**config.mk**
```make
export PLATFORM = asap7
export DESIGN_NAME = c_fetch_align_buf
export DESIGN_NICKNAME = d
export VERILOG_FILES = /design/src/rtl/c_fetch_align_buf.sv
export SDC_FILE = /design/constraint.sdc
export NUM_CORES = 1
export LEC_CHECK = 0
export ABC_AREA = 0
export BUFFER_PORTS_ARGS = -buffer_cell BUFx2_ASAP7_75t_R
export CORE_ASPECT_RATIO = 1.4
export CORE_MARGIN = 1
export CORE_UTILIZATION = 45
export CORNER = BC
export DETAILED_ROUTE_END_ITERATION = 10
export GPL_ROUTABILITY_DRIVEN = 0
export PLACE_DENSITY = 0.7
export SYNTH_ARGS = -nofsm -noshare
export SYNTH_HDL_FRONTEND = slang
export SYNTH_SLANG_ARGS = --single-unit
```
**constraint.sdc**
```tcl
# times in ps, capacitances in fF
create_clock -name risc_clk -period 770 [get_ports risc_clk]
set_input_delay 38.5 -clock risc_clk [delete_from_list [all_inputs] [get_ports risc_clk]]
set_output_delay 38.5 -clock risc_clk [all_outputs]
set_load 1 [all_outputs]
```
**src/rtl/c_fetch_align_buf.sv**
```systemverilog
`default_nettype none
// ============================================================================
// Module   : c_fetch_align_buf
// Purpose  : Instruction fetch unit with a halfword alignment FIFO. Fetches
//            32-bit words from instruction memory (one outstanding read at a
//            time). It splits each word into 16-bit parcels and presents
//            them, one parcel at a time, to a 16-bit decode stage with the
//            byte PC of each parcel. Redirects flush the FIFO. A redirect
//            also drops any read that is already granted.
// Ports    : risc_clk/risc_rst   - clock, synchronous active-high reset
//            imem_req/imem_addr  - word-aligned read request
//            imem_gnt            - request accepted
//            imem_rvalid/rdata   - read response (little-endian halfwords)
//            redirect/redirect_pc- flush and refetch from new PC
//            instr_valid/ready   - parcel handshake toward decode
//            instruction/instr_pc- head parcel and its byte address
// Revision : 1.0 - initial release
// ============================================================================
module c_fetch_align_buf #(
  parameter int          DEPTH    = 4,
  parameter logic [31:0] RESET_PC = 32'h0000_0000
) (
  input  logic        risc_clk,
  input  logic        risc_rst,
  output logic        imem_req,
  output logic [31:0] imem_addr,
  input  logic        imem_gnt,
  input  logic        imem_rvalid,
  input  logic [31:0] imem_rdata,
  input  logic        redirect,
  input  logic [31:0] redirect_pc,
  output logic        instr_valid,
  input  logic        instr_ready,
  output logic [15:0] instruction,
  output logic [31:0] instr_pc
);

  localparam int c_aw = $clog2(DEPTH);
  localparam int c_cw = c_aw + 1;
  localparam logic [c_cw-1:0] c_depth_cnt = c_cw'(DEPTH);
  localparam logic [31:0]     c_reset_pc  = {RESET_PC[31:1], 1'b0};

  typedef enum logic [1:0] {
    S_IDLE = 2'd0,
    S_REQ  = 2'd1,
    S_WAIT = 2'd2
  } state_t;

  state_t            r_state;
  state_t            w_state_nxt;
  logic [31:0]       r_fetch_pc;
  logic [31:0]       r_out_pc;
  logic [c_cw-1:0]   r_count;
  logic [c_aw-1:0]   r_wr_ptr;
  logic [c_aw-1:0]   r_rd_ptr;
  logic              r_drop;
  logic [15:0]       r_mem [DEPTH];

  logic [c_cw-1:0]   w_free;
  logic              w_accept;
  logic              w_pop;
  logic [1:0]        w_push_n;
  logic [15:0]       w_first;
  logic [c_aw-1:0]   w_wr_ptr_p1;
  logic [31:0]       w_redirect_pc;
  logic              w_unused_bit0;

  // Bit 0 of the redirect target carries no information for halfword PCs.
  assign w_unused_bit0 = redirect_pc[0];
  assign w_redirect_pc = {redirect_pc[31:1], 1'b0};

  assign w_free      = c_depth_cnt - r_count;
  assign w_wr_ptr_p1 = r_wr_ptr + c_aw'(1);

  // A response is kept only if it belongs to the current fetch stream:
  // neither marked for dropping nor racing a redirect in the same cycle.
  assign w_accept = (r_state == S_WAIT) && imem_rvalid && !r_drop && !redirect;

  // An odd-halfword fetch PC means the low halfword lies before the
  // target, so only the upper halfword of the word is useful.
  assign w_push_n = !w_accept     ? 2'd0 :
                    r_fetch_pc[1] ? 2'd1 : 2'd2;
  assign w_first  = r_fetch_pc[1] ? imem_rdata[31:16] : imem_rdata[15:0];

  assign instr_valid = (r_count != '0);
  assign instruction = r_mem[r_rd_ptr];
  assign instr_pc    = r_out_pc;
  assign w_pop       = instr_valid && instr_ready && !redirect;

  assign imem_req  = (r_state == S_REQ);
  assign imem_addr = {r_fetch_pc[31:2], 2'b00};

  // ---------------------------------------------------------------------------
  // Fetch FSM
  // ---------------------------------------------------------------------------
  always_ff @(posedge risc_clk) begin
    if (risc_rst) begin
      r_state <= S_IDLE;
    end else begin
      r_state <= w_state_nxt;
    end
  end

  always_comb begin
    w_state_nxt = r_state;
    case (r_state)
      S_IDLE: begin
        // Issue only when the whole word fits, so the FIFO cannot overflow.
        if (!redirect && (w_free >= c_cw'(2))) begin
          w_state_nxt = S_REQ;
        end
      end
      S_REQ: begin
        if (imem_gnt) begin
          w_state_nxt = S_WAIT;
        end else if (redirect) begin
          w_state_nxt = S_IDLE;
        end
      end
      S_WAIT: begin
        if (imem_rvalid) begin
          w_state_nxt = S_IDLE;
        end
      end
      default: w_state_nxt = S_IDLE;
    endcase
  end

  // A granted read cannot be cancelled. When a redirect arrives after the
  // grant, remember to throw away the response that is still on its way.
  always_ff @(posedge risc_clk) begin
    if (risc_rst) begin
      r_drop <= 1'b0;
    end else begin
      case (r_state)
        S_REQ: begin
          if (redirect && imem_gnt) begin
            r_drop <= 1'b1;
          end
        end
        S_WAIT: begin
          if (imem_rvalid) begin
            r_drop <= 1'b0;
          end else if (redirect) begin
            r_drop <= 1'b1;
          end
        end
        default: r_drop <= r_drop;
      endcase
    end
  end

  // ---------------------------------------------------------------------------
  // Program counters
  // ---------------------------------------------------------------------------
  always_ff @(posedge risc_clk) begin
    if (risc_rst) begin
      r_fetch_pc <= c_reset_pc;
      r_out_pc   <= c_reset_pc;
    end else if (redirect) begin
      r_fetch_pc <= w_redirect_pc;
      r_out_pc   <= w_redirect_pc;
    end else begin
      if (w_accept) begin
        r_fetch_pc <= {r_fetch_pc[31:2] + 30'd1, 2'b00};
      end
      if (w_pop) begin
        r_out_pc <= r_out_pc + 32'd2;
      end
    end
  end

  // ---------------------------------------------------------------------------
  // Halfword FIFO
  // ---------------------------------------------------------------------------
  always_ff @(posedge risc_clk) begin
    if (risc_rst || redirect) begin
      r_count  <= '0;
      r_wr_ptr <= '0;
      r_rd_ptr <= '0;
    end else begin
      r_count  <= r_count + c_cw'(w_push_n) - c_cw'(w_pop);
      r_wr_ptr <= r_wr_ptr + c_aw'(w_push_n);
      r_rd_ptr <= r_rd_ptr + c_aw'(w_pop);
    end
  end

  always_ff @(posedge risc_clk) begin
    if (risc_rst) begin
      for (int i = 0; i < DEPTH; i++) begin
        r_mem[i] <= 16'h0000;
      end
    end else if (w_push_n != 2'd0) begin
      r_mem[r_wr_ptr] <= w_first;
      if (w_push_n == 2'd2) begin
        r_mem[w_wr_ptr_p1] <= imem_rdata[31:16];
      end
    end
  end

endmodule
`default_nettype wire

```
**asap7_excerpts/config.mk**
```make
# From asap7/config.mk (excerpt)
# A value set with ?= is a default, which the design's own settings replace.
export DONT_USE_CELLS          = *x1p*_ASAP7* *xp*_ASAP7*
export DONT_USE_CELLS          += SDF* ICG*
export MIN_ROUTING_LAYER       ?= M2
export MIN_CLK_ROUTING_LAYER   ?= M4
export MAX_ROUTING_LAYER       ?= M7
```
**asap7_excerpts/tech.lef**
```lef
# From asap7/lef/asap7_tech_1x_201209.lef (excerpt)
LAYER M2
  TYPE ROUTING ;
  DIRECTION HORIZONTAL ;
  WIDTH 0.018 ;
  PITCH 0.045 0.036 ;
END M2
LAYER M3
  TYPE ROUTING ;
  DIRECTION VERTICAL ;
  PITCH 0.036 ;
  WIDTH 0.018 ;
END M3
LAYER M4
  TYPE ROUTING ;
  DIRECTION HORIZONTAL ;
  PITCH 0.048 ;
  WIDTH 0.024 ;
END M4
LAYER M5
  TYPE ROUTING ;
  DIRECTION VERTICAL ;
  PITCH 0.048 ;
  WIDTH 0.024 ;
END M5
LAYER M6
  TYPE ROUTING ;
  DIRECTION HORIZONTAL ;
  PITCH 0.064 ;
  WIDTH 0.032 ;
END M6
LAYER M7
  TYPE ROUTING ;
  DIRECTION VERTICAL ;
  PITCH 0.064 ;
  WIDTH 0.032 ;
  TYPE ROUTING ;
  DIRECTION VERTICAL ;
END M7
# From asap7/lef/asap7sc7p5t_28_R_1x_220121a.lef (excerpt)
SITE asap7sc7p5t
  CLASS CORE ;
  SIZE 0.054 BY 0.270 ;
END asap7sc7p5t
```
**asap7_excerpts/setRC.tcl**
```tcl
# From asap7/setRC.tcl (excerpt)
# Resistance in kohm and capacitance in fF, per um of wire. Final timing uses extracted values instead.
set_layer_rc -layer M2 -resistance 4.62311E-02 -capacitance 1.84542E-01
set_layer_rc -layer M3 -resistance 3.63251E-02 -capacitance 1.53955E-01
set_layer_rc -layer M4 -resistance 2.03083E-02 -capacitance 1.89434E-01
set_layer_rc -layer M5 -resistance 1.93005E-02 -capacitance 1.71593E-01
set_layer_rc -layer M6 -resistance 1.18619E-02 -capacitance 1.76146E-01
set_layer_rc -layer M7 -resistance 1.25311E-02 -capacitance 1.47030E-01
set_wire_rc -signal -resistance 3.23151E-02 -capacitance 1.73323E-01
set_wire_rc -clock -resistance 5.13971E-02 -capacitance 1.44549E-01
```
**asap7_excerpts/cells.lib**
```liberty
/* Excerpt of the cell library that the flow read, with its values unchanged. It holds, for a
   selection of cell families, the type with the most total area after synthesis (run 1). It also
   covers part of the worst setup path after synthesis (run 1). Delay tables are given for some arcs
   of that path, cut to the rows and columns near its slews and loads. The other tables are samples,
   cut to their first index points. Units and nominal conditions, the same in each file, are given
   once. Other cells, attributes and tables are omitted. */
/* asap7/lib/NLDM/asap7sc7p5t_AO_RVT_FF_nldm_211120.lib.gz */
library (asap7sc7p5t_AO_RVT_FF_nldm_211120) {
  delay_model : table_lookup;
  capacitive_load_unit (1,ff);
  leakage_power_unit : "1pW";
  time_unit : "1ps";
  voltage_unit : "1V";
  input_threshold_pct_fall : 50;
  input_threshold_pct_rise : 50;
  nom_temperature : 0;
  nom_voltage : 0.77;
  output_threshold_pct_fall : 50;
  output_threshold_pct_rise : 50;
  slew_lower_threshold_pct_fall : 10;
  slew_lower_threshold_pct_rise : 10;
  slew_upper_threshold_pct_fall : 90;
  slew_upper_threshold_pct_rise : 90;
  operating_conditions (PVT_0P77V_0C) {
    process : 1;
    temperature : 0;
    voltage : 0.77;
  }
  cell (AO21x1_ASAP7_75t_R) {
    area : 0.08748;
    leakage_power () {
      value : 82.0151;
    }
    pin (Y) {
      direction : output;
      function : "(A1 * A2) + (B)";
    }
    pin (A1) {
      direction : input;
      capacitance : 0.620008;
      rise_capacitance : 0.620008;
      fall_capacitance : 0.611597;
    }
    pin (A2) {
      direction : input;
      capacitance : 0.634173;
      rise_capacitance : 0.634173;
      fall_capacitance : 0.634001;
    }
    pin (B) {
      direction : input;
      capacitance : 0.634463;
      rise_capacitance : 0.626818;
      fall_capacitance : 0.634463;
    }
  }
}
/* asap7/lib/NLDM/asap7sc7p5t_INVBUF_RVT_FF_nldm_220122.lib.gz */
library (asap7sc7p5t_INVBUF_RVT_FF_nldm_211120) {
  lu_table_template (delay_template_7x7_x1) {
    variable_1 : input_net_transition;
    variable_2 : total_output_net_capacitance;
  }
  cell (BUFx2_ASAP7_75t_R) {
    area : 0.0729;
    leakage_power () {
      value : 86.9786;
    }
    pin (Y) {
      direction : output;
      function : "A";
      timing () {
        related_pin : "A";
        timing_sense : positive_unate;
        timing_type : combinational;
        cell_rise (delay_template_7x7_x1) {
          index_1 ("20, 40, 80");
          index_2 ("5.76, 11.52");
          values ( \
            "23.4934, 31.2509", \
            "27.2907, 35.1222", \
            "32.3042, 40.0777" \
          );
        }
      }
    }
    pin (A) {
      direction : input;
      capacitance : 0.577042;
      rise_capacitance : 0.577042;
      fall_capacitance : 0.576706;
    }
  }
}
/* asap7/lib/NLDM/asap7sc7p5t_SIMPLE_RVT_FF_nldm_211120.lib.gz */
library (asap7sc7p5t_SIMPLE_RVT_FF_nldm_250407) {
  lu_table_template (delay_template_7x7) {
    variable_1 : input_net_transition;
    variable_2 : total_output_net_capacitance;
  }
  cell (AND3x1_ASAP7_75t_R) {
    area : 0.08748;
    pin (Y) {
      direction : output;
      function : "(A * B * C)";
      timing () {
        related_pin : "A";
        timing_sense : positive_unate;
        timing_type : combinational;
        cell_rise (delay_template_7x7) {
          index_1 ("20, 40");
          index_2 ("2.88, 5.76");
          values ( \
            "26.9087, 34.9106", \
            "30.4629, 38.6268" \
          );
        }
      }
    }
    pin (A) {
      direction : input;
      capacitance : 0.653322;
      rise_capacitance : 0.652422;
      fall_capacitance : 0.653322;
    }
    pin (B) {
      direction : input;
      capacitance : 0.612447;
      rise_capacitance : 0.612447;
      fall_capacitance : 0.601276;
    }
    pin (C) {
      direction : input;
      capacitance : 0.645417;
      rise_capacitance : 0.645417;
      fall_capacitance : 0.633478;
    }
  }
  cell (NAND2x1_ASAP7_75t_R) {
    area : 0.08748;
    pin (Y) {
      direction : output;
      function : "(!A) + (!B)";
      timing () {
        related_pin : "B";
        timing_sense : negative_unate;
        timing_type : combinational;
        cell_rise (delay_template_7x7) {
          index_1 ("5, 10, 20, 40");
          index_2 ("1.44, 2.88, 5.76");
          values ( \
            "8.31209, 12.2772, 19.9626", \
            "9.91639, 13.8902, 21.6295", \
            "12.84, 17.2648, 25.0184", \
            "16.99, 22.7989, 31.8865" \
          );
        }
      }
    }
    pin (A) {
      direction : input;
      capacitance : 1.07898;
      rise_capacitance : 1.07898;
      fall_capacitance : 1.04531;
    }
    pin (B) {
      direction : input;
      capacitance : 1.08055;
      rise_capacitance : 1.07894;
      fall_capacitance : 1.08055;
    }
  }
  cell (XNOR2x2_ASAP7_75t_R) {
    area : 0.16038;
    pin (Y) {
      direction : output;
      function : "(A * B) + (!A * !B)";
      timing () {
        related_pin : "B";
        timing_sense : non_unate;
        timing_type : combinational;
        cell_rise (delay_template_7x7) {
          index_1 ("5, 10");
          index_2 ("1.44, 2.88");
          values ( \
            "20.2804, 22.5535", \
            "21.748, 24.0141" \
          );
        }
      }
    }
    pin (A) {
      direction : input;
      capacitance : 1.08224;
      rise_capacitance : 1.07583;
      fall_capacitance : 1.08224;
    }
    pin (B) {
      direction : input;
      capacitance : 1.01434;
      rise_capacitance : 1.01434;
      fall_capacitance : 0.918217;
    }
  }
}
/* asap7/lib/NLDM/asap7sc7p5t_SEQ_RVT_FF_nldm_220123.lib */
library (asap7sc7p5t_SEQ_RVT_FF_nldm_220123) {
  lu_table_template (delay_template_7x7) {
    variable_1 : input_net_transition;
    variable_2 : total_output_net_capacitance;
  }
  power_lut_template (passive_power_template_7x1) {
    variable_1 : input_transition_time;
  }
  cell (DFFHQNx1_ASAP7_75t_R) {
    area : 0.2916;
    leakage_power () {
      value : 150.698;
    }
    pin (QN) {
      direction : output;
      function : "IQN";
      timing () {
        related_pin : "CLK";
        timing_sense : non_unate;
        timing_type : rising_edge;
        cell_rise (delay_template_7x7) {
          index_1 ("5, 10");
          index_2 ("1.44, 2.88, 5.76");
          values ( \
            "37.0862, 42.5329, 51.6495", \
            "38.6193, 44.0722, 53.2093" \
          );
        }
      }
    }
    pin (CLK) {
      direction : input;
      capacitance : 0.52201;
      rise_capacitance : 0.517449;
      fall_capacitance : 0.52201;
      internal_power () {
        when : "(!D * !QN)";
        fall_power (passive_power_template_7x1) {
          index_1 ("5, 10");
          values ( \
            "0.729938, 0.724046" \
          );
        }
      }
    }
    pin (D) {
      direction : input;
      capacitance : 0.62135;
      rise_capacitance : 0.62135;
      fall_capacitance : 0.619256;
    }
    ff (IQN,IQNN) {
      clocked_on : "CLK";
      next_state : "!D";
    }
  }
}
```
# ---- The excerpt's cells in the synthesized netlist (run 1)
# lib_cell n area_um2
set synth_cells_by_type {}
lappend synth_cells_by_type {DFFHQNx1 136 39.658}
lappend synth_cells_by_type {AO21x1 125 10.935}
lappend synth_cells_by_type {BUFx2 94 6.853}
lappend synth_cells_by_type {NAND2x1 44 3.849}
lappend synth_cells_by_type {XNOR2x2 20 3.208}
lappend synth_cells_by_type {AND3x1 19 1.662}
lappend synth_cells_by_type {{other types (34)} 597 55.419}
lappend synth_cells_by_type {total 1035 121.583}

# ---- Cell delays on the worst setup path before layout (run 1)
# OpenSTA, ideal clock, no wires.
dict set report synth_launch {
  kind {register to register}
  launch_clock_arrival_ps 0.0
}
# lib_cell pins edge_in_out in_slew_ps output_load_fF cell_delay_ps
set synth_path_arcs {}
lappend synth_path_arcs {DFFHQNx1 {CLK -> QN} {rise -> rise} 0.0 3.07 41.6}
lappend synth_path_arcs {AND3x1 {A -> Y} {rise -> rise} 26.9 3.54 30.0}
lappend synth_path_arcs {INVx2 {A -> Y} {rise -> fall} 25.4 5.16 14.3}
lappend synth_path_arcs {NAND2x1 {B -> Y} {fall -> rise} 18.0 3.18 17.4}
lappend synth_path_arcs {BUFx2 {A -> Y} {rise -> rise} 25.0 8.07 27.6}
lappend synth_path_arcs {XNOR2x2 {B -> Y} {rise -> fall} 27.0 1.56 28.8}
lappend synth_path_arcs {OR3x1 {C -> Y} {fall -> fall} 9.0 2.24 25.4}
lappend synth_path_arcs {FAx1 {B -> CON} {fall -> rise} 16.1 1.01 19.7}
lappend synth_path_arcs {XNOR2x2 {B -> Y} {rise -> fall} 28.3 0.92 27.8}
lappend synth_path_arcs {XNOR2x2 {B -> Y} {fall -> rise} 7.5 0.58 19.7}
lappend synth_path_arcs {AND2x2 {B -> Y} {rise -> rise} 6.4 0.62 13.5}
dict set report synth_path_end {
  t_arrival_ps 265.8
  required_ps 755.0
  setup_slack_ps 489.2
}

==> implementation parameters, run 1 <==
Parameter                              Value

Yosys
  Sequential area share after synthesis    32.6%
  Most frequently used flop master after synthesis    DFFHQNx1_ASAP7_75t_R
  Number of storage elements in the synthesis netlist    136
  Top cell type by total area after synthesis    DFFHQNx1_ASAP7_75t_R
  Mean cell area of the mapped netlist    roughly 0.12 um2
  Synthesized area    around 120 um2
  Yosys Warn Count    1
  Async set-or-reset flop fraction in the synthesized netlist    0%
  Yosys top cell area share    32.6%
  Syn Inst Count    roughly 1000
  Cell types with the largest area share after synthesis    DFFHQNx1_ASAP7_75t_R 33%, AO21x1_ASAP7_75t_R 9.0%, BUFx2_ASAP7_75t_R 5.6%, INVx1_ASAP7_75t_R 5.4%, AO32x1_ASAP7_75t_R 4.4%
  Count of different cell masters after synthesis    40

Critical path
  Worst R2R End    r_mem[3][6]
  CP endpoint kind    flop
  Maximum net fanout on the critical path    45
  Maximum single-stage delay on the critical path    132 ps
  Cell depth of the worst flop-to-flop path    5
  Cell with the largest stage delay on the worst path    DFFHQNx1_ASAP7_75t_R
  Startpoint class of the critical path    flop
  Arrival time of the worst setup path    ~440 ps
  Minimum setup slack among reg-to-reg paths    roughly 390 ps
  CP dominant cell by count    AO21x1_ASAP7_75t_R
  Critical path class    flop to flop
  Startpoint of the most critical register-to-register path    r_fetch_pc[1]
  Endpoint required time on the critical path    between 800 and 900 ps
  Chain of cells forming the critical path    INVx1 -> AO21x1 -> OA211x2 -> AO21x1 -> AO21x1
  Timing startpoint of the critical path    r_fetch_pc[1]

Routing
  Iter 0 DRT Violations    277
  Total via count in the routed design    between 9000 and 10000
  Wire length on M2    between 1000 and 1500 um
  Antenna Nets Post-Route    0
  Highest routed metal layer    M5
  Drt first pass iters    4
  M4 WL    313 um
  Amount of wire on M3 after detailed routing    between 1500 and 2000 um
  Total Wirelength    about 3000 um
  Number of remaining DRC errors    0
  Routed via count divided by cell count    7.73
  Detail-routed net length per standard cell    between 2 and 2.5 um

Cells and area
  Ant diodes    0
  Final standard cell count with taps included and fillers excluded    around 1300
  Most frequent standard cell in the layout excluding fill and tap cells    BUFx2_ASAP7_75t_R
  Commonest non-fill, non-tap cells in the layout    181 x BUFx2_ASAP7_75t_R, 149 x INVx1_ASAP7_75t_R, 135 x DFFHQNx1_ASAP7_75t_R
  # fillers    1491
  Fraction of final layout cells with drive strength greater than 1    34.2%
  Synth-to-layout area growth    13.1%
  Final Instance Area    about 140 um2
  Final-stage net count    approximately 1200

Timing
  Worst hold slack after final layout    ~3.6 ps
  Skew final    between 4 and 5 ps
  Setup repair after global routing missed its margin    no
  Slew margin rel.    26.6%
  Setup TNS    0 ps
  Final Setup Violations    0
  Highest clock rate    2620 MHz
  Hold violation count in the final report    0
  Ratio of final minimum period to clock period    between 40 and 50%
  Transition time of the tightest slew-check pin    around 240 ps
  Max Slew Vio Count    0
  Minimum clock period after layout    381 ps

Power and ir drop
  Peak supply drop    roughly 1.7 mV
  Sw frac    26.1%
  Sequential power share    42.0%
  Combinational share of power    about an eighth
  Leakage power    around 88 nW
  Overall power of the completed layout    around 700 uW
  Switching power summed over all nets    180 uW
  Total power divided by cell area    around 5000 nW/um2
  Cell internal power dissipation    508 uW
  Clock network power share    between 40% and 50%

Placement
  Half-perimeter wire length after detailed placement    2100 um
  Placed instance count    roughly 1200
  Placement-stage cell area    about 130 um2
  Number of buffer cells added on primary ports    ~150

Clock network
  TritonCTS clock tree    done
  Buffer levels on the longest clock path    2
  Cts hold-fix bufs    33
  Number of clock sinks    between 100 and 150
  Setup repair bufs after CTS    0
  Total CTS buffers    17
  Clk Tree Root Cell    BUFx4_ASAP7_75t_R
  Number of H-tree branching levels    4
  Clock slew seen by the registers of the worst setup and hold paths    approximately 13 ps
  Source-to-sink clock delay at the later pin of the worst-skew pair    ~63 ps
  Number of gates resized after CTS    0

Worst hold path
  Number of cells traversed by the worst hold path    3
  Type of the most critical hold path    primary input to flop
  Startpoint of the lowest-slack hold path    redirect_pc[18]
  Sink of the worst hold path    instr_pc[18]

Run
  Max Cap Viol    0

GRT
  Global route overflow    0
  Overall track demand over capacity in global routing    roughly a tenth
  Number of global-route vias before repair    ~9100
  First-pass GRT wire length    4580 um
  Maximum number of pins on one net before global-route repair    between 60 and 70

Floorplanning
  Die Footprint    341 um2
  Rows    roughly 70
  Io pins    about 150
  Initial cell density of the core    a little under half
  Core region area    about 270 um2
  Width of the chip    15.9 um
  Vert. Die Dim    21.4 um

Outcome
  Result of the run    finished clean
==> area by class of cell <==
class / count / area [um2] / share of cell area [%]
Inverter: 151 / 6.65 / 4.83
Timing Repair Buffer: 184 / 13.5 / 9.79
Clock buffer: 23 / 4.94 / 3.59
Sequential cell: 136 / 39.7 / 28.8
Multi-Input combinational cell: 643 / 67.4 / 49.0
Clock inverter: 9 / 1.08 / 0.785
Tie cell: 3 / 0.131 / 0.0954
Tap cell: 142 / 4.14 / 3.01
==> stage by stage <==
step	setup slack, ps	util (%)
floorplan	489	-
global placement	353	48.7
detailed placement	351	48.7
CTS	400	51.9
global route	382	51.9
finish	389	51.9
==> kinds of logic (layout without fill, tap and decap cells) <==
group / count (synthesis) / after routing / share of synthesized area (%)
compound gates: 310 / 310 / 27.9
simple gates: 309 / 309 / 24.4
buf+inv: 255 / 367 / 11.9
flops: 136 / 136 / 32.6
xor+xnor: 23 / 23 / 3.07
fa+ha+maj: 1 / 1 / 0.168
other cells: 1 / 3 / 0.0360
==> synth_stat cells (17+ instances only) <==
library cell / number
OR2x2_ASAP7_75t_R: 18
AND3x1_ASAP7_75t_R: 19
AO32x1_ASAP7_75t_R: 46
OA21x2_ASAP7_75t_R: 27
NOR2x1_ASAP7_75t_R: 54
DFFHQNx1_ASAP7_75t_R: 136
OR4x1_ASAP7_75t_R: 27
XNOR2x2_ASAP7_75t_R: 20
AND2x2_ASAP7_75t_R: 43
NAND2x1_ASAP7_75t_R: 44
OA211x2_ASAP7_75t_R: 38
AOI21x1_ASAP7_75t_R: 19
OR3x1_ASAP7_75t_R: 54
BUFx2_ASAP7_75t_R: 94
AO21x1_ASAP7_75t_R: 125
OAI21x1_ASAP7_75t_R: 17
AO222x2_ASAP7_75t_R: 18
INVx1_ASAP7_75t_R: 149
==> critical path, delay by kind of cell, from the launching register on <==
family                 cells  cell delay, ps
flip-flops                 1             132
buffers and inverters      1             128
AO/OA/AOI/OAI              4             106
==> sequential cells by signal, indices dropped and copies added (netlist names) <==
| register | cells |
|---|---|
| r_state | 2 |
| r_mem | 64 |
| r_fetch_pc | 31 |
| r_count | 3 |
| instr_pc | 31 |
| r_rd_ptr | 2 |
| r_wr_ptr | 2 |
| r_drop | 1 |
==> how the worst max path moves through the flow <==
stage                        to  depth (start not counted)
finish              r_mem[3][6]                          5
global route        r_mem[3][6]                          5
CTS                 r_mem[3][6]                          5
detailed placement  r_mem[2][9]                          7
global placement    r_mem[2][9]                          7
floorplan            r_count[2]                         10
==> per-layer routing <==
layer  up-vias  track usage [%]
M1        3808                -
M5           0             2.70
M2        5389             21.7
M4          96             3.11
M6           0                0
M3         685             24.0
M7           -                0
==> power groups by stage <==
stage	logic, mW	registers [mW]	clock network, mW
5_1_grt	0.0895	0.289	0.323
6_report	0.0856	0.289	0.313
3_5_place_dp	0.0817	0.297	0
3_3_place_gp	0.0814	0.297	0
4_1_cts	0.0857	0.289	0.315
2_1_floorplan	0.0632	0.294	0
Note: power is estimated with default switching activity, not from simulation.
==> run 2, diff against run 1 <==
--- a/config.mk
+++ b/config.mk
@@ -5,7 +5,7 @@
 export SDC_FILE = /design/constraint.sdc
 export NUM_CORES = 1
 export LEC_CHECK = 0
-export ABC_AREA = 0
+export ABC_AREA = 1
 export BUFFER_PORTS_ARGS = -buffer_cell BUFx2_ASAP7_75t_R
 export CORE_ASPECT_RATIO = 1.4
 export CORE_MARGIN = 1
@@ -13,7 +13,7 @@
 export CORNER = BC
 export DETAILED_ROUTE_END_ITERATION = 10
 export GPL_ROUTABILITY_DRIVEN = 0
-export PLACE_DENSITY = 0.7
+export PLACE_DENSITY = 0.72
 export SYNTH_ARGS = -nofsm -noshare
 export SYNTH_HDL_FRONTEND = slang
 export SYNTH_SLANG_ARGS = --single-unit
==> constraint.sdc (replaced) <==
# times in ps, capacitances in fF
create_clock -name risc_clk -period 320 [get_ports risc_clk]
set_input_delay 16 -clock risc_clk [delete_from_list [all_inputs] [get_ports risc_clk]]
set_output_delay 16 -clock risc_clk [all_outputs]
set_load 1 [all_outputs]
==> run 2 against run 1 <==
  * Setup slack lost 370 ps
  * Wire length grew 12%
  * Maximum frequency grew 26%
  * Critical path depth grew 4
  * Power grew to 2.6 times the previous value
  * Utilization grew 2.2 points
  * Sequential cell count is the same
  * Global-route usage is essentially flat
  * Hold slack lost 3.5 ps
  * Register-to-register slack lost 370 ps
==> implementation parameters, run 2 <==
Parameter                              Value

Run
  Max Cap Viol    0 (unchanged)

Timing
  Transition time of the tightest slew-check pin    218 ps (-17.1 ps)
  Ratio of final minimum period to clock period    94.2% (+45 points)
  Skew final    4.76 ps (+0.453 ps)
  Setup TNS    0 ps (unchanged)
  Max Slew Vio Count    0 (unchanged)
  Setup repair after global routing missed its margin    no
  Highest clock rate    3320 MHz (+26%)
  Slew margin rel.    31.9% (+5.3 points)
  Minimum clock period after layout    301 ps (-79.5 ps)
  Hold violation count in the final report    0 (unchanged)
  Final Setup Violations    0 (unchanged)

Critical path
  Chain of cells forming the critical path    INVx2 -> AND4x2 -> NAND2x2 -> INVx4 -> NAND2x2 -> NOR2x2 -> INVx5 -> NAND3x1 -> NAND2x1
  Total buffers and inverters traversed by the critical path    3 (+2)
  Top cell family by delay on the critical path    simple AND/OR/NAND/NOR gates
  Cell with the largest stage delay on the worst path    NOR2x2_ASAP7_75t_R
  Startpoint of the most critical register-to-register path    r_state[1]
  Maximum net fanout on the critical path    18 (-60%)
  Startpoint class of the critical path    flop
  Endpoint required time on the critical path    380 ps (-450 ps)
  Timing startpoint of the critical path    r_state[1]
  CP dominant cell by count    NAND2x2_ASAP7_75t_R
  CP endpoint kind    flop
  Critical path class    flop to flop
  Arrival time of the worst setup path    362 ps (-79 ps)
  Maximum single-stage delay on the critical path    50 ps (-82 ps)

Yosys
  Cell types with the largest area share after synthesis    DFFHQNx1_ASAP7_75t_R 28%, NAND2x1_ASAP7_75t_R 9.0%, NOR2x1_ASAP7_75t_R 7.5%, AO21x1_ASAP7_75t_R 7.3%, AOI21x1_ASAP7_75t_R 6.7%
  Yosys top cell area share    28.1% (-4.5 points)
  Most common cell in the netlist    INVx1_ASAP7_75t_R
  Synthesized area    141 um2 (+16%)
  Area fraction in compound gates after synthesis    28.7% (+0.81 points)
  Area share of fa/ha/maj cells after synthesis    0.145% (-0.023 points)
  Main combinational cell family by area after synthesis    simple AND/OR/NAND/NOR gates
  Most frequently used flop master after synthesis    DFFHQNx1_ASAP7_75t_R
  Count of different cell masters after synthesis    39 (-2.5%)
  Top cell types by occurrence after synthesis    149 x INVx1_ASAP7_75t_R, 145 x NAND2x1_ASAP7_75t_R, 136 x DFFHQNx1_ASAP7_75t_R, 121 x NOR2x1_ASAP7_75t_R, 117 x AO21x1_ASAP7_75t_R
  Mean cell area of the mapped netlist    0.114 um2 (-2.7%)
  Syn Inst Count    1234 (+19%)
  Share of synthesized cell area in and, or, nand and nor gates    30.2% (+5.9 points)
  Yosys Warn Count    1 (unchanged)
  Post-synthesis xor/xnor area fraction    1.93% (-1.1 points)
  Number of storage elements in the synthesis netlist    136 (unchanged)
  Sequential area share after synthesis    28.1% (-4.5 points)
  Top cell type by total area after synthesis    DFFHQNx1_ASAP7_75t_R
  Async set-or-reset flop fraction in the synthesized netlist    0% (unchanged)

Clock network
  Clock slew seen by the registers of the worst setup and hold paths    15 ps (about the same)
  Source-to-sink clock delay at the later pin of the worst-skew pair    65 ps (+2 ps)
  Number of H-tree branching levels    4 (unchanged)
  Clk Tree Root Cell    BUFx4_ASAP7_75t_R
  Setup repair bufs after CTS    0 (unchanged)
  Total CTS buffers    17 (unchanged)
  Number of clock sinks    136 (unchanged)
  TritonCTS clock tree    done
  Buffer levels on the longest clock path    2 (unchanged)

Cells and area
  Largest Register    r_mem
  Final Instance Area    168 um2 (+22%)
  Ant diodes    0 (unchanged)
  Fraction of final layout cells with drive strength greater than 1    34.8% (+0.55 points)
  Commonest non-fill, non-tap cells in the layout    299 x BUFx2_ASAP7_75t_R, 149 x INVx1_ASAP7_75t_R, 145 x NAND2x1_ASAP7_75t_R
  Layout Utilization    54.1% (+2.2 points)
  Final-stage net count    1537 (+27%)
  Max FFs per register    64 (unchanged)
  Most frequent standard cell in the layout excluding fill and tap cells    BUFx2_ASAP7_75t_R
  Synth-to-layout area growth    18.7%

Routing
  Detail-routed net length per standard cell    2.11 um (-11%)
  Antenna Nets Post-Route    0 (unchanged)
  Number of remaining DRC errors    0 (unchanged)
  Iter 0 DRT Violations    111 (-60%)
  Drt first pass iters    6 (+2)
  Routed via count divided by cell count    6.89 (-11%)
  Total via count in the routed design    11200 (+13%)
  Total Wirelength    3450 um (+12%)

Power and ir drop
  Combinational share of power    15.9% (+3.4 points)
  Sequential power share    38.9% (-3.1 points)
  Clock network power share    45.3% (-0.2 points)
  Leakage power    107 nW (+20%)
  Peak supply drop    4.30 mV (+150%)
  Sw frac    26.5% (+0.39 points)
  Cell internal power dissipation    1.33 mW (+160%)
  Switching power summed over all nets    478 uW (+170%)
  Overall power of the completed layout    1.80 mW (+160%)
  Total power divided by cell area    10800 nW/um2 (+120%)

Floorplanning
  Rows    77 (+8.5%)
  Die Footprint    389 um2 (+14%)
  Initial cell density of the core    45.5% (-0.34 points)
  Width of the chip    17.0 um (+6.8%)
  Vert. Die Dim    23.0 um (+7.0%)
  Core region area    310 um2 (+17%)
  Io pins    152 (unchanged)

GRT
  Number of global-route vias before repair    10800 (+19%)
  Overall track demand over capacity in global routing    10.7% (about the same)
  Global route overflow    0 (unchanged)
  First-pass GRT wire length    5320 um (+16%)
  Maximum number of pins on one net before global-route repair    51 (-24%)

Placement
  Number of buffer cells added on primary ports    147 (unchanged)
  Half-perimeter wire length after detailed placement    2500 um (+19%)
  Placement-stage cell area    150 um2 (+16%)

Worst hold path
  Startpoint of the lowest-slack hold path    redirect_pc[9]
  Type of the most critical hold path    primary input to flop

Outcome
  Result of the run    finished clean
-- run 2: changes by cell type after synthesis, moves of 18 or more --
cell	previous run	this run
OA21x2_ASAP7_75t_R	27	64
AO222x2_ASAP7_75t_R	18	0
AO32x1_ASAP7_75t_R	46	6
NOR2x1_ASAP7_75t_R	54	121
AOI21x1_ASAP7_75t_R	19	81
XNOR2x2_ASAP7_75t_R	20	2
AOI22x1_ASAP7_75t_R	0	28
NAND3x1_ASAP7_75t_R	0	35
NAND2x1_ASAP7_75t_R	44	145
OAI21x1_ASAP7_75t_R	17	66
OR3x1_ASAP7_75t_R	54	1
OA211x2_ASAP7_75t_R	38	2
-- run 2: kinds of logic after synthesis --
logic type | Yosys count
AOI/OAI and AO/OA | 373
xor gates and xnor gates | 17
adders and majority gates | 1
buffers and inverters | 263
DFF | 136
other | 1
and+or+nand+nor | 443
-- run 2: final cells by class --
| class | count | area (um2) |
|---|---|---|
| clock buffers | 25 | 5.66 |
| clock inverters | 7 | 0.933 |
| fillers | 1644 | 142 |
| inverters | 154 | 6.90 |
| multi-input cells | 834 | 86.1 |
| flip-flops and latches | 136 | 39.7 |
| well taps | 154 | 4.49 |
| tie cells | 3 | 0.131 |
| repair buffers | 320 | 23.6 |
-- run 2: worst paths after layout --
check                 end  slack (ps)  depth (start not counted)
max reg2reg   r_mem[1][1]          19                          9
max           r_mem[1][1]          19                          9
min           instr_pc[9]         0.1                          6
min reg2reg  r_mem[2][10]          34                          1
-- run 2: power by group through the flow --
stage          clock (mW)  combinational [mW]  sequential (mW)
6_report            0.817               0.286            0.701
5_1_grt             0.844               0.299            0.702
4_1_cts             0.822               0.285            0.701
3_5_place_dp            0               0.250            0.720
3_3_place_gp            0               0.249            0.720
2_1_floorplan           0               0.207            0.713
-- run 2: metal layers --
layer / track usage, % / routed length [um] / up-vias
M3: 25.3 / 1920 / 603
M7: 0 / 0 / -
M4: 2.95 / 309 / 85
M5: 1.98 / 75 / 0
M2: 20.9 / 1140 / 6091
M1: - / - / 4466
M6: 0 / 0 / 0
-- run 2: through the flow --
step / worst slack, ps / cells / hold WS [ps]
detailed placement: 14.1 / 1450 / 34.3
floorplan: 43.4 / 1236 / 16.2
finish: 18.5 / 1633 / 0.0977
global placement: 20.0 / 1450 / 33.9
CTS: 13.5 / 1632 / 0.155
global route: 7.98 / 1633 / 0.0576
-- run 2: timing repair --
item                                    CTS  global route
endpoints found under the setup margin    0             1
hold buffers                            150             1
resized for setup                         0             1
hold endpoints to repair                130             1
-- run 2: tightest hold or removal path, stage by stage --
cell and delay [ps]:
BUFx2_ASAP7_75t_R 10, BUFx2_ASAP7_75t_R 12, BUFx2_ASAP7_75t_R 12, AND2x2_ASAP7_75t_R 14, INVx1_ASAP7_75t_R 6, AOI21x1_ASAP7_75t_R 7
==> run 3, diff against run 2 <==
==> constraint.sdc (replaced) <==
# times in ps, capacitances in fF
create_clock -name risc_clk -period 320 [get_ports risc_clk]
set_input_delay 32 -clock risc_clk [delete_from_list [all_inputs] [get_ports risc_clk]]
set_output_delay 32 -clock risc_clk [all_outputs]
set_load 1 [all_outputs]
==> run 3 against run 2 <==
  * Clock skew down 0.31 ps
  * Via count down 2.8%
  * Maximum frequency down 0.47%
  * Power down 0.32%
  * Cell area down 3.5%
  * First-iteration DRC count up 24%
  * Wire length down 1.5%
  * Non-clock buffer count down 78
  * Hold slack better by 2.2 ps
  * Utilization down 1.9 points
  * Die area unchanged
==> implementation parameters, run 3 (synthesized netlist as in run 2, its figures left out) <==
Parameter                              Value

Timing
  Skew final    4.45 ps (-0.314 ps)
  Highest clock rate    3300 MHz (-0.47%)
  Final Setup Violations    0 (unchanged)
  Setup repair after global routing missed its margin    no
  Hold violation count in the final report    0 (unchanged)
  Transition time of the tightest slew-check pin    179 ps (-39.3 ps)
  Minimum clock period after layout    303 ps (+1.42 ps)
  Slew margin rel.    44.2% (+12 points)
  Max Slew Vio Count    0 (unchanged)
  Setup TNS    0 ps (unchanged)
  Ratio of final minimum period to clock period    94.7% (+0.44 points)

Cells and area
  Most frequent standard cell in the layout excluding fill and tap cells    BUFx2_ASAP7_75t_R
  # fillers    1649 (+0.30%)
  Commonest non-fill, non-tap cells in the layout    220 x BUFx2_ASAP7_75t_R, 149 x INVx1_ASAP7_75t_R, 145 x NAND2x1_ASAP7_75t_R
  Synth-to-layout area growth    14.6%
  Layout Utilization    52.2% (-1.9 points)
  Largest Register    r_mem
  Ant diodes    0 (unchanged)
  Max FFs per register    64 (unchanged)
  Final-stage net count    1459 (-5.1%)
  Fraction of final layout cells with drive strength greater than 1    31.0% (-3.7 points)

Floorplanning
  Core region area    310 um2 (unchanged)
  Rows    77 (unchanged)
  Die Footprint    389 um2 (unchanged)
  Vert. Die Dim    23.0 um (unchanged)
  Width of the chip    17.0 um (unchanged)
  Io pins    152 (unchanged)
  Initial cell density of the core    45.5% (unchanged)

Power and ir drop
  Peak supply drop    5.76 mV (+34%)
  Total power divided by cell area    11100 nW/um2 (+3.3%)
  Leakage power    102 nW (-4.5%)

Critical path
  Total buffers and inverters traversed by the critical path    3 (unchanged)
  Critical path class    flop to flop
  CP dominant cell by count    NAND2x2_ASAP7_75t_R
  Top cell family by delay on the critical path    simple AND/OR/NAND/NOR gates
  Maximum net fanout on the critical path    18 (unchanged)
  Endpoint required time on the critical path    381 ps (about the same)
  Arrival time of the worst setup path    364 ps (+2 ps)
  Chain of cells forming the critical path    INVx2 -> AND4x2 -> NAND2x2 -> INVx4 -> NAND2x2 -> NOR2x2 -> INVx5 -> NAND3x1 -> NAND2x1
  Startpoint class of the critical path    flop
  Maximum single-stage delay on the critical path    50 ps (about the same)
  CP endpoint kind    flop
  Cell with the largest stage delay on the worst path    NOR2x2_ASAP7_75t_R

GRT
  Global route overflow    0 (unchanged)
  Maximum number of pins on one net before global-route repair    46 (-9.8%)
  Number of global-route vias before repair    10300 (-4.9%)
  First-pass GRT wire length    5230 um (-1.8%)
  Overall track demand over capacity in global routing    10.6% (-0.11 points)

Routing
  Total Wirelength    3400 um (-1.5%)
  Routed via count divided by cell count    7.03 (+2.0%)
  Antenna Nets Post-Route    0 (unchanged)
  Total via count in the routed design    10900 (-2.8%)
  Detail-routed net length per standard cell    2.18 um (+3.5%)
  Iter 0 DRT Violations    138 (+24%)
  Number of remaining DRC errors    0 (unchanged)
  Drt first pass iters    4 (-2)

Run
  Max Cap Viol    0 (unchanged)

Clock network
  Clk Tree Root Cell    BUFx4_ASAP7_75t_R
  Source-to-sink clock delay at the later pin of the worst-skew pair    64 ps (about the same)
  Buffer levels on the longest clock path    2 (unchanged)
  Number of gates resized after CTS    0 (unchanged)
  Number of H-tree branching levels    4 (unchanged)
  Clock slew seen by the registers of the worst setup and hold paths    13 ps (-2 ps)
  Setup repair bufs after CTS    0 (unchanged)
  TritonCTS clock tree    done
  Total CTS buffers    17 (unchanged)
  Number of clock sinks    136 (unchanged)

Outcome
  Result of the run    finished clean

Placement
  Half-perimeter wire length after detailed placement    2480 um (-0.87%)
  Number of buffer cells added on primary ports    147 (unchanged)

Worst hold path
  Type of the most critical hold path    primary input to flop
==> run 3: cell types whose count changed in the layout (fill, tap and decap cells not counted) <==
cell,previous run,this run
BUFx2_ASAP7_75t_R,299,220
BUFx4f_ASAP7_75t_R,2,1
BUFx24_ASAP7_75t_R,4,3
NOR2x1_ASAP7_75t_R,120,121
NOR2x2_ASAP7_75t_R,4,3
BUFx3_ASAP7_75t_R,22,21
BUFx6f_ASAP7_75t_R,0,1
CKINVDCx5p33_ASAP7_75t_R,1,0
INVx6_ASAP7_75t_R,2,3
BUFx12_ASAP7_75t_R,1,4
==> run 3: layer usage <==
metal	GRT usage [%]	wire length, um	up-vias
M5	2.11	77	0
M4	3.00	322	100
M6	0	0	0
M2	21.3	1130	5930
M1	-	-	4310
M3	24.3	1870	585
M7	0	0	-
==> run 3: metrics by stage <==
stage	hold WS [ps]	total power, mW	cell area, um2	setup WS [ps]	std cells
after global placement	34.1	0.968	150	22.8	1450
after floorplan	32.2	0.920	141	43.4	1236
final	2.33	1.80	162	17.1	1555
after CTS	0.0636	1.80	162	22.5	1555
after global routing	0.921	1.84	162	9.00	1555
after detailed placement	34.4	0.969	150	19.0	1450
==> run 3: path summary, 6_finish.rpt <==
check / start / end / slack (ps) / cells after the start
setup / recovery: r_state[1] / r_mem[1][0] / 17 / 9
hold / removal: imem_rdata[17] / r_mem[2][1] / 2 / 4
setup reg to reg: r_state[1] / r_mem[1][0] / 17 / 9
hold reg to reg: r_mem[2][7] / r_mem[2][7] / 35 / 1
==> run 3: tightest hold or removal path, delay by kind of cell <==
family	cells	cell delay (ps)
and+or+nand+nor	1	6
buffers and inverters	2	28
AOI/OAI and AO/OA	1	10
==> run 3: area by class of cell <==
| type | count | area (um2) | share of cell area (%) |
|---|---|---|---|
| clock inverters | 7 | 0.729 | 0.451 |
| inverters | 154 | 6.90 | 4.27 |
| tie cells | 3 | 0.131 | 0.0812 |
| flip-flops and latches | 136 | 39.7 | 24.5 |
| clock buffers | 25 | 5.73 | 3.54 |
| well taps | 154 | 4.49 | 2.78 |
| repair buffers | 242 | 18.0 | 11.1 |
| multi-input cells | 834 | 86.0 | 53.2 |
==> run 3: repair_timing <==
| action | in CTS | in global routing |
|---|---|---|
| hold endpoints to repair | 105 | 0 |
| endpoints found under the setup margin | 0 | 0 |
| hold buffers | 73 | 0 |
==> run 3: report_power, final <==
group | total, mW | internal, mW | switching (mW)
clock | 0.828 | 0.528 | 0.300
combinational | 0.269 | 0.125 | 0.144
sequential | 0.701 | 0.669 | 0.0314
